## config.mk

```make
export PLATFORM = asap7
export DESIGN_NAME = elastic_pipe_reg_flat
export DESIGN_NICKNAME = d
export VERILOG_FILES = /design/src/rtl/elastic_pipe_reg_pkg.sv /design/src/rtl/elastic_pipe_reg_if.sv /design/src/rtl/elastic_pipe_reg_stage.sv /design/src/rtl/elastic_pipe_reg.sv /design/src/flat_wrapper.sv
export SDC_FILE = /design/constraint.sdc
export NUM_CORES = 1
export LEC_CHECK = 0
export BUFFER_PORTS_ARGS = -buffer_cell BUFx2_ASAP7_75t_R
export CELL_PAD_IN_SITES_DETAIL_PLACEMENT = 0
export CELL_PAD_IN_SITES_GLOBAL_PLACEMENT = 1
export CORE_MARGIN = 1
export CORE_UTILIZATION = 43
export CORNER = TC
export CTS_CLUSTER_DIAMETER = 15
export DETAILED_ROUTE_END_ITERATION = 7
export PLACE_DENSITY = 0.79
export RECOVER_POWER = 100
export SLEW_MARGIN = 30
export SYNTH_ARGS = -nofsm -noshare
export SYNTH_HDL_FRONTEND = slang
export SYNTH_HIERARCHICAL = 1
export SYNTH_MINIMUM_KEEP_SIZE = 0
export SYNTH_SLANG_ARGS = --single-unit
```

## constraint.sdc

```tcl
# times in ps, capacitances in fF
create_clock -name clk -period 240 [get_ports clk]
set_input_delay 0 -clock clk [delete_from_list [all_inputs] [get_ports clk]]
set_output_delay 0 -clock clk [all_outputs]
set_load 5 [all_outputs]
```

## src/rtl/elastic_pipe_reg_pkg.sv

```systemverilog
// Shared constants for the elastic pipeline register: occupancy-count width
// helper and the stall-counter width / saturation value.
package elastic_pipe_pkg;

    localparam int STALL_W = 32;
    localparam logic [STALL_W-1:0] STALL_MAX = '1;

    // Bits needed to hold an occupancy of 0..depth inclusive.
    function automatic int count_width(input int depth);
        return $clog2(depth + 1);
    endfunction

endpackage

```

## src/rtl/elastic_pipe_reg_if.sv

```systemverilog
// Handshake bundle for elastic_pipe_reg: upstream val/rdy/msg and downstream
// val/rdy/msg. The slave modport is the register's view, master is the environment's.
interface elastic_pipe_reg_if #(
    parameter int p_nbits = 32
);
    logic               in_val;
    logic               in_rdy;
    logic [p_nbits-1:0] in_msg;
    logic               out_val;
    logic               out_rdy;
    logic [p_nbits-1:0] out_msg;

    modport slave (
        input  in_val, in_msg, out_rdy,
        output in_rdy, out_val, out_msg
    );

    modport master (
        output in_val, in_msg, out_rdy,
        input  in_rdy, out_val, out_msg
    );
endinterface

```

## src/rtl/elastic_pipe_reg_stage.sv

```systemverilog
// One elastic stage: a valid bit plus a data register, ready whenever empty or
// when the stage downstream is ready.
module elastic_pipe_stage #(
    parameter int                 p_nbits       = 32,
    parameter logic [p_nbits-1:0] p_reset_value = '0
) (
    input  logic               clk,
    input  logic               reset,
    input  logic               flush,
    input  logic               up_val,
    input  logic [p_nbits-1:0] up_msg,
    input  logic               dn_rdy,
    output logic               val,
    output logic [p_nbits-1:0] msg,
    output logic               rdy
);
    logic               val_q, val_d;
    logic [p_nbits-1:0] msg_q, msg_d;

    assign rdy = !val_q || dn_rdy;
    assign val = val_q;
    assign msg = msg_q;

    // Data only loads on a valid upstream beat so a drained stage keeps its last message.
    always_comb begin
        val_d = val_q;
        msg_d = msg_q;
        if (flush) begin
            val_d = 1'b0;
        end else if (rdy) begin
            val_d = up_val;
            if (up_val) begin
                msg_d = up_msg;
            end
        end
    end

    always_ff @(posedge clk) begin
        if (reset) begin
            val_q <= 1'b0;
            msg_q <= p_reset_value;
        end else begin
            val_q <= val_d;
            msg_q <= msg_d;
        end
    end
endmodule

```

## src/rtl/elastic_pipe_reg.sv

```systemverilog
// Multi-stage flushable elastic pipeline register with a combinational ready chain.
// Optional stall counter enabled by ELASTIC_PIPE_REG_PERF_EN.
module elastic_pipe_reg
    import elastic_pipe_pkg::*;
#(
    parameter int                 p_nbits       = 32,
    parameter int                 p_depth       = 2,
    parameter logic [p_nbits-1:0] p_reset_value = '0
) (
    input  logic                             clk,
    input  logic                             reset,
    input  logic                             flush,
    elastic_pipe_reg_if.slave                bus,
    output logic [count_width(p_depth)-1:0]  count
`ifdef ELASTIC_PIPE_REG_PERF_EN
   ,output logic [STALL_W-1:0]               stall_cycles
`endif
);
    localparam int CW = count_width(p_depth);

    // Index 0 is the upstream port; index gi+1 is the output of stage gi.
    logic [p_depth:0]   val_w;
    logic [p_nbits-1:0] msg_w [p_depth+1];
    logic [p_depth:0]   rdy_w;
    logic               blocked;
    logic               out_val_w;

    assign val_w[0]       = bus.in_val;
    assign msg_w[0]       = bus.in_msg;
    assign rdy_w[p_depth] = bus.out_rdy;

    genvar gi;
    generate
        for (gi = 0; gi < p_depth; gi++) begin : g_stage
            elastic_pipe_stage #(
                .p_nbits       (p_nbits),
                .p_reset_value (p_reset_value)
            ) u_stage (
                .clk    (clk),
                .reset  (reset),
                .flush  (flush),
                .up_val (val_w[gi]),
                .up_msg (msg_w[gi]),
                .dn_rdy (rdy_w[gi+1]),
                .val    (val_w[gi+1]),
                .msg    (msg_w[gi+1]),
                .rdy    (rdy_w[gi])
            );
        end
    endgenerate

    // Reset and flush both suppress transfers on either port in the same cycle.
    assign blocked     = reset || flush;
    assign out_val_w   = val_w[p_depth] && !blocked;
    assign bus.in_rdy  = rdy_w[0] && !blocked;
    assign bus.out_val = out_val_w;
    assign bus.out_msg = msg_w[p_depth];

    always_comb begin
        count = '0;
        for (int i = 1; i <= p_depth; i++) begin
            count = count + CW'(val_w[i]);
        end
    end

`ifdef ELASTIC_PIPE_REG_PERF_EN
    logic [STALL_W-1:0] stall_q, stall_d;

    always_comb begin
        stall_d = stall_q;
        if (out_val_w && !bus.out_rdy && stall_q != STALL_MAX) begin
            stall_d = stall_q + 1'b1;
        end
    end

    always_ff @(posedge clk) begin
        if (reset) begin
            stall_q <= '0;
        end else begin
            stall_q <= stall_d;
        end
    end

    assign stall_cycles = stall_q;
`endif
endmodule

```

## src/flat_wrapper.sv

```systemverilog
// flat-port wrapper written by rule: the top's interface ports become plain ports
module elastic_pipe_reg_flat import elastic_pipe_pkg::*;
#(
    parameter int                 p_nbits       = 32,
    parameter int                 p_depth       = 2,
    parameter logic [p_nbits-1:0] p_reset_value = '0
)
  (clk, reset, flush, count, bus_in_val, bus_in_msg, bus_out_rdy, bus_in_rdy, bus_out_val, bus_out_msg);
  elastic_pipe_reg_if #(.p_nbits(p_nbits)) bus_i ();
  input  logic clk;
  input  logic reset;
  input  logic flush;
  output logic [count_width(p_depth)-1:0] count;
  input wire logic [$bits(bus_i.in_val)-1:0] bus_in_val;
  input wire logic [$bits(bus_i.in_msg)-1:0] bus_in_msg;
  input wire logic [$bits(bus_i.out_rdy)-1:0] bus_out_rdy;
  output wire logic [$bits(bus_i.in_rdy)-1:0] bus_in_rdy;
  output wire logic [$bits(bus_i.out_val)-1:0] bus_out_val;
  output wire logic [$bits(bus_i.out_msg)-1:0] bus_out_msg;
  assign bus_i.in_val = bus_in_val;
  assign bus_i.in_msg = bus_in_msg;
  assign bus_i.out_rdy = bus_out_rdy;
  assign bus_in_rdy = bus_i.in_rdy;
  assign bus_out_val = bus_i.out_val;
  assign bus_out_msg = bus_i.out_msg;
  elastic_pipe_reg #(.p_nbits(p_nbits), .p_depth(p_depth), .p_reset_value(p_reset_value)) u_core (.clk(clk), .reset(reset), .flush(flush), .bus(bus_i), .count(count));
endmodule
```

==> results of run 1 <==
-- through the flow --
step | setup WS (ps) | cells | hold WS [ps]
5_1_grt | -1.06 | 524 | 0.158
2_1_floorplan | 13.0 | 313 | 13.7
4_1_cts | 1.64 | 495 | 0.000631
6_report | 5.62 | 524 | 3.56
3_5_place_dp | 10.3 | 437 | 39.4
3_3_place_gp | 13.0 | 437 | 39.1
-- cell families after synthesis --
group,count (synthesis),synth area share
flops,66,0.460
compound gates,66,0.184
xor+xnor,1,0.00418
simple gates,74,0.188
buf+inv,106,0.164
-- critical path, stage by stage (launching register included) --
cell	delay (ps)
DFFHQNx1	68
NOR2x2	19
BUFx3	46
OR5x1	59
OAI21x1	10
BUFx2	21
-- cells in the final DEF (no fill, tap or decap), types with 3 or more instances in the layout --
cell type / n
AND2x2: 3
BUFx2: 151
BUFx3: 9
BUFx4f: 5
BUFx6f: 3
DFFHQNx1: 66
INVx1: 72
OA211x2: 64
OR4x1: 56
OR4x2: 6
-- worst paths after layout --
path	from	endpoint	slack, ps	cells after the start
hold / removal	bus_in_msg[15]	u_core/g_stage[0].u_stage/msg[15]$_SDFFE_PP0P_	4	4
setup / recovery	u_core/g_stage[1].u_stage/val$_SDFFE_PP0P_	u_core/g_stage[1].u_stage/msg[24]$_SDFFE_PP0P_	6	5
hold reg to reg	u_core/g_stage[0].u_stage/msg[24]$_SDFFE_PP0P_	u_core/g_stage[0].u_stage/msg[24]$_SDFFE_PP0P_	70	2
setup reg to reg	u_core/g_stage[1].u_stage/val$_SDFFE_PP0P_	u_core/g_stage[1].u_stage/msg[24]$_SDFFE_PP0P_	6	5
-- synthesized netlist by cell type --
master    number  area share
OA211x2       64        0.18
BUFx3          6       0.013
XOR2x1         1      0.0042
NOR2x2         2      0.0070
INVx4          2      0.0042
DFFHQNx1      66        0.46
OR4x2          6       0.017
BUFx12f        6       0.038
OAI21x1        2      0.0056
AND3x4         2      0.0098
NOR2x1         1      0.0021
BUFx2         18       0.031
INVx1         72       0.075
OR2x2          2      0.0042
AND2x2         3      0.0063
OR5x1          2      0.0056
INVx2          2      0.0028
OR4x1         56        0.14
-- repair_timing --
action,in CTS,in global routing
hold endpoints to repair,34,27
setup buffers,0,2
hold buffers,42,27
resized for setup,0,2
endpoints found under the setup margin,0,10
-- power by group --
group / total (mW) / internal, mW / switching (mW)
clock: 0.192 / 0.0772 / 0.115
sequential: 0.348 / 0.343 / 0.00457
combinational: 0.109 / 0.0550 / 0.0542
total: 0.649 / 0.475 / 0.174
-- registers in the layout (all words and copies together), names as in the netlist --
signal                      count
u_core/g_stage.u_stage/msg     64
u_core/g_stage.u_stage/val      2
-- layout make-up --
| cell class | count | area share |
|---|---|---|
| well taps | 72 | 0.0393 |
| clock buffers | 15 | 0.0237 |
| clock inverters | 1 | 0.00136 |
| inverters | 76 | 0.0644 |
| multi-input cells | 141 | 0.295 |
| flip-flops and latches | 66 | 0.360 |
| repair buffers | 153 | 0.216 |
-- layer usage --
layer / share of wire / track usage / vias to the layer above / wire (µm)
M4: 0.089 / 0.0323 / 44 / 82
M2: 0.43 / 0.196 / 1802 / 399
M7: 0 / 0 / - / 0
M1: - / - / 1365 / -
M3: 0.44 / 0.143 / 205 / 402
M6: 0 / 0 / 0 / 0
M5: 0.043 / 0.0319 / 0 / 40
==> impl_metrics.xml, run 1 <==
<?xml version="1.0" encoding="UTF-8"?>
<metrics>
  <group name="outcome">
    <metric name="status" unit="">complete, no violations</metric>
  </group>
  <group name="clocking">
    <metric name="cts_root_buffer_type" unit="">BUFx2</metric>
    <metric name="clock_latency" unit="ps">63</metric>
    <metric name="clock_tree.htree_level_count" unit="">3</metric>
    <metric name="cts_max_path_buffers" unit="">2</metric>
    <metric name="worst_setup_hold_path_clk_slew" unit="ps">33</metric>
    <metric name="cts.sinks" unit="">66</metric>
    <metric name="clock_tree_from_tritoncts" unit="">built</metric>
    <metric name="numCtsBuffers" unit="">9</metric>
  </group>
  <group name="final_layout">
    <metric name="layout.area.seq" unit="µm²">19.2</metric>
    <metric name="post-route-cell-area" unit="µm²">53.4</metric>
    <metric name="finish.utilization" unit="">0.559</metric>
    <metric name="fill_cell_count" unit="">504</metric>
    <metric name="multi_input_comb_area" unit="µm²">15.7</metric>
    <metric name="drive_above_1_share" unit="">0.558</metric>
    <metric name="num_antenna_cells" unit="">0</metric>
    <metric name="area_growth" unit="%">27.7</metric>
    <metric name="num-nets-final" unit="">484</metric>
  </group>
  <group name="detailed_routing">
    <metric name="firstDrtPassIters" unit="">4</metric>
    <metric name="drt_drc_violations_left" unit="">0</metric>
    <metric name="wl_per_cell" unit="µm">1.76</metric>
    <metric name="via_per_inst" unit="">6.52</metric>
    <metric name="dr_total_vias" unit="">3416</metric>
    <metric name="detail-route-antenna-nets" unit="">0</metric>
    <metric name="drt_first_iter_violations" unit="">116</metric>
    <metric name="route.final.wire_length" unit="µm">924</metric>
  </group>
  <group name="yosys">
    <metric name="synth.cell_area" unit="µm²">41.8</metric>
    <metric name="synth.yosys.warnings" unit="">35</metric>
    <metric name="synth.yosys.seq_area_share" unit="">0.460</metric>
    <metric name="synthesis.area_per_instance" unit="µm²">0.134</metric>
    <metric name="synth.lib_cells_used.distinct" unit="">18</metric>
    <metric name="ys_ff_latch" unit="">66</metric>
    <metric name="synth.net_count" unit="">350</metric>
    <metric name="post_synthesis_cells" unit="">313</metric>
  </group>
  <group name="global_route">
    <metric name="grt_use_total" unit="">0.0814</metric>
    <metric name="pin_count_of_the_biggest_net_entering_global_routing" unit="">34</metric>
    <metric name="grt_pass1_vias" unit="">3197</metric>
    <metric name="overflow" unit="">0</metric>
    <metric name="global_route_wire_length_before_repair" unit="µm">1470</metric>
  </group>
  <group name="timing">
    <metric name="worstMarginPinSlew" unit="ps">124</metric>
    <metric name="finalSetupViolCount" unit="">0</metric>
    <metric name="timing_max_transition_violations_final" unit="">0</metric>
    <metric name="rsz0062_at_grt" unit="">yes</metric>
    <metric name="final.setup.tns" unit="ps">0</metric>
    <metric name="finalClockSkew" unit="ps">5.07</metric>
    <metric name="final.period_utilization" unit="">0.977</metric>
    <metric name="post-route-min-period" unit="ps">234</metric>
    <metric name="timing_hold_violations_final" unit="">0</metric>
    <metric name="timing.slew.headroom" unit="">0.613</metric>
    <metric name="achievable-frequency" unit="MHz">4270</metric>
  </group>
  <group name="placement">
    <metric name="dp_hpwl" unit="µm">586</metric>
    <metric name="placed_cell_area" unit="µm²">46.8</metric>
    <metric name="routability_driven_placement_congestion_ratio" unit="">0.523</metric>
    <metric name="port-buffer-count" unit="">72</metric>
  </group>
  <group name="pwr">
    <metric name="cellPowerDensity" unit="nW/µm²">12100</metric>
    <metric name="vdd.ir_drop.worst" unit="µV">3420</metric>
    <metric name="leakagePower" unit="nW">49.1</metric>
    <metric name="finalPower" unit="mW">0.649</metric>
  </group>
  <group name="die">
    <metric name="core.rowCount" unit="">36</metric>
    <metric name="chipWidth" unit="µm">11.9</metric>
    <metric name="io-pin-count" unit="">73</metric>
    <metric name="die_y" unit="µm">11.9</metric>
    <metric name="die_area" unit="µm²">141</metric>
    <metric name="initial_core_util" unit="">0.438</metric>
    <metric name="core_outline_area" unit="µm²">95.5</metric>
  </group>
  <group name="job">
    <metric name="max-cap-violations" unit="">0</metric>
  </group>
  <group name="setup_path">
    <metric name="crit_type" unit="">flop to flop</metric>
    <metric name="crit_path_start_kind" unit="">flop</metric>
    <metric name="critical_path_arrival" unit="ps">290</metric>
    <metric name="worstPathRequired" unit="ps">296</metric>
    <metric name="critical_path.max_fanout" unit="">33</metric>
    <metric name="crit_end_category" unit="">flop</metric>
  </group>
  <group name="worst_hold_path">
    <metric name="timing.hold.worst.class" unit="">input port to flop</metric>
  </group>
</metrics>
Power figures use the tool's default switching activity.
==> inputs of run 2 (changes only) <==
--- a/config.mk
+++ b/config.mk
@@ -13,6 +13,7 @@
 export CORNER = TC
 export CTS_CLUSTER_DIAMETER = 15
 export DETAILED_ROUTE_END_ITERATION = 7
+export MAX_ROUTING_LAYER = M5
 export PLACE_DENSITY = 0.79
 export RECOVER_POWER = 100
 export SLEW_MARGIN = 30
==> run 2 against run 1 <==
Via count is 2.1% lower. Highest routed layer unchanged. Sequential share of layout area up 0.57 points. First-iteration DRC count grew 16%. Wire length is 2.2% higher. Sequential power about the same. Cell count down 3.2%. Worst hold slack got worse by 0.38 ps. Critical path type unchanged. Clock-buffer cell count is 1 lower. Maximum frequency shrank 1.1%. Combinational power decreased by 4%.
==> impl_metrics.xml, run 2 (synthesis results as in run 1) <==
<?xml version="1.0" encoding="UTF-8"?>
<metrics>
  <group name="outcome">
    <metric name="status" unit="">complete, no violations</metric>
  </group>
  <group name="global_route">
    <metric name="grt_use_total" unit="">0.107</metric>
    <metric name="grt_pass1_vias" unit="">3088</metric>
    <metric name="pin_count_of_the_biggest_net_entering_global_routing" unit="">34</metric>
    <metric name="overflow" unit="">0</metric>
    <metric name="global_route_wire_length_before_repair" unit="µm">1470</metric>
  </group>
  <group name="final_layout">
    <metric name="multi_input_comb_area" unit="µm²">15.7</metric>
    <metric name="num_antenna_cells" unit="">0</metric>
    <metric name="num-nets-final" unit="">469</metric>
    <metric name="layout_commonest_cell" unit="">BUFx2</metric>
    <metric name="finish.utilization" unit="">0.551</metric>
    <metric name="most-common-layout-cells" unit="">BUFx2, INVx1, DFFHQNx1, OA211x2, OR4x1</metric>
    <metric name="area_growth" unit="%">25.7</metric>
    <metric name="largest_register_ffs" unit="">64</metric>
    <metric name="post-route-cell-area" unit="µm²">52.6</metric>
    <metric name="layout.area.seq" unit="µm²">19.2</metric>
    <metric name="drive_above_1_share" unit="">0.543</metric>
    <metric name="fill_cell_count" unit="">505</metric>
  </group>
  <group name="detailed_routing">
    <metric name="dr_total_vias" unit="">3343</metric>
    <metric name="wl_m3" unit="µm">411</metric>
    <metric name="wl_m2" unit="µm">421</metric>
    <metric name="drt_first_iter_violations" unit="">134</metric>
    <metric name="firstDrtPassIters" unit="">4</metric>
    <metric name="via_per_inst" unit="">6.59</metric>
    <metric name="m4_length" unit="µm">75</metric>
    <metric name="drt_drc_violations_left" unit="">0</metric>
    <metric name="detail-route-antenna-nets" unit="">0</metric>
    <metric name="wl_per_cell" unit="µm">1.86</metric>
    <metric name="route.final.wire_length" unit="µm">944</metric>
  </group>
  <group name="timing">
    <metric name="finalSetupViolCount" unit="">0</metric>
    <metric name="achievable-frequency" unit="MHz">4220</metric>
    <metric name="post-route-min-period" unit="ps">237</metric>
    <metric name="final.period_utilization" unit="">0.988</metric>
    <metric name="worstMarginPinSlew" unit="ps">119</metric>
    <metric name="timing.slew.headroom" unit="">0.629</metric>
    <metric name="timing_max_transition_violations_final" unit="">0</metric>
    <metric name="timing_hold_violations_final" unit="">0</metric>
    <metric name="finalClockSkew" unit="ps">4.61</metric>
    <metric name="rsz0062_at_grt" unit="">yes</metric>
  </group>
  <group name="setup_path">
    <metric name="crit_end_category" unit="">flop</metric>
    <metric name="critical_path_arrival" unit="ps">291</metric>
    <metric name="cp_cell_sequence" unit="">NOR2x2, BUFx4, OR5x1, OAI21x1, BUFx2</metric>
    <metric name="timing.reg2reg.worst_path_depth" unit="">5</metric>
    <metric name="path_depth" unit="">5</metric>
    <metric name="critical_path.max_fanout" unit="">33</metric>
    <metric name="worst_path_top_cell_family_by_delay" unit="">simple AND/OR/NAND/NOR gates</metric>
    <metric name="crit_type" unit="">flop to flop</metric>
    <metric name="slowest_delay" unit="ps">68</metric>
    <metric name="timing.critical_path.buf_inv" unit="">2</metric>
    <metric name="critPathSlowestCell" unit="">DFFHQNx1</metric>
    <metric name="worstPathRequired" unit="ps">294</metric>
    <metric name="crit_path_start_kind" unit="">flop</metric>
  </group>
  <group name="placement">
    <metric name="port-buffer-count" unit="">72</metric>
    <metric name="routability_driven_placement_congestion_ratio" unit="">0.569</metric>
    <metric name="placed_cell_area" unit="µm²">46.8</metric>
    <metric name="dp_hpwl" unit="µm">585</metric>
  </group>
  <group name="die">
    <metric name="die_y" unit="µm">11.9</metric>
    <metric name="chipWidth" unit="µm">11.9</metric>
    <metric name="initial_core_util" unit="">0.438</metric>
    <metric name="core.rowCount" unit="">36</metric>
    <metric name="die_area" unit="µm²">141</metric>
    <metric name="core_outline_area" unit="µm²">95.5</metric>
    <metric name="io-pin-count" unit="">73</metric>
  </group>
  <group name="pwr">
    <metric name="finalPower" unit="mW">0.690</metric>
    <metric name="vdd.ir_drop.worst" unit="µV">3900</metric>
    <metric name="cellPowerDensity" unit="nW/µm²">13100</metric>
    <metric name="leakagePower" unit="nW">48.4</metric>
  </group>
  <group name="worst_hold_path">
    <metric name="timing.hold.worst.class" unit="">input port to flop</metric>
    <metric name="min_path_cells" unit="">4</metric>
  </group>
  <group name="clocking">
    <metric name="clock_tree_from_tritoncts" unit="">built</metric>
    <metric name="cts.sinks" unit="">66</metric>
    <metric name="cts_root_buffer_type" unit="">BUFx2</metric>
    <metric name="clock_latency" unit="ps">61</metric>
    <metric name="cts_max_path_buffers" unit="">2</metric>
    <metric name="clock_tree.htree_level_count" unit="">3</metric>
    <metric name="numCtsBuffers" unit="">9</metric>
    <metric name="worst_setup_hold_path_clk_slew" unit="ps">32</metric>
  </group>
  <group name="job">
    <metric name="max-cap-violations" unit="">0</metric>
  </group>
</metrics>
==> run 2: per-stage QoR <==
step	cells	setup WS (ps)	hold slack, ps	TNS, ps
6_report	507	2.97	3.18	0
4_1_cts	490	3.22	0.572	0
3_3_place_gp	437	13.1	39.2	0
3_5_place_dp	437	11.3	38.0	0
2_1_floorplan	313	13.0	13.7	0
5_1_grt	507	-3.03	0.00758	-4.86
==> run 2: cell type report <==
type / instances / area share
sequential: 66 / 0.366
clock buffer: 14 / 0.0322
timing repair buffer: 138 / 0.197
multi-input combinational: 141 / 0.299
inverter: 76 / 0.0657
tap: 72 / 0.0399
==> run 2: power breakdown <==
| group | internal, mW | total, mW | switching [mW] |
|---|---|---|---|
| registers | 0.343 | 0.348 | 0.00474 |
| clock network | 0.125 | 0.237 | 0.112 |
| logic | 0.0518 | 0.105 | 0.0535 |
==> run 2: path summary, 6_finish.rpt <==
check                                                 startpoint                                             end  slack, ps
setup / recovery      u_core/g_stage[1].u_stage/val$_SDFFE_PP0P_  u_core/g_stage[1].u_stage/msg[24]$_SDFFE_PP0P_          3
hold reg to reg   u_core/g_stage[0].u_stage/msg[24]$_SDFFE_PP0P_  u_core/g_stage[0].u_stage/msg[24]$_SDFFE_PP0P_         69
setup reg to reg      u_core/g_stage[1].u_stage/val$_SDFFE_PP0P_  u_core/g_stage[1].u_stage/msg[24]$_SDFFE_PP0P_          3
hold / removal                                    bus_in_msg[16]  u_core/g_stage[0].u_stage/msg[16]$_SDFFE_PP0P_          3
==> run 2: per-layer routing <==
layer,global-route usage,part of all wire
M3,0.141,0.44
M4,0.0276,0.079
M5,0.0292,0.038
M7,-,0
M6,-,0
M2,0.207,0.45
==> run 2: worst min-delay path: stages <==
cell	delay (ps)
BUFx2	13
BUFx2	16
OR4x1	14
OA211x2	22
==> run 2: repair_timing <==
action,4_1_cts,5_1_grt
hold buffers,39,17
endpoints found under the setup margin,0,9
hold endpoints to repair,34,17
resized for setup,0,3
setup buffers,0,0
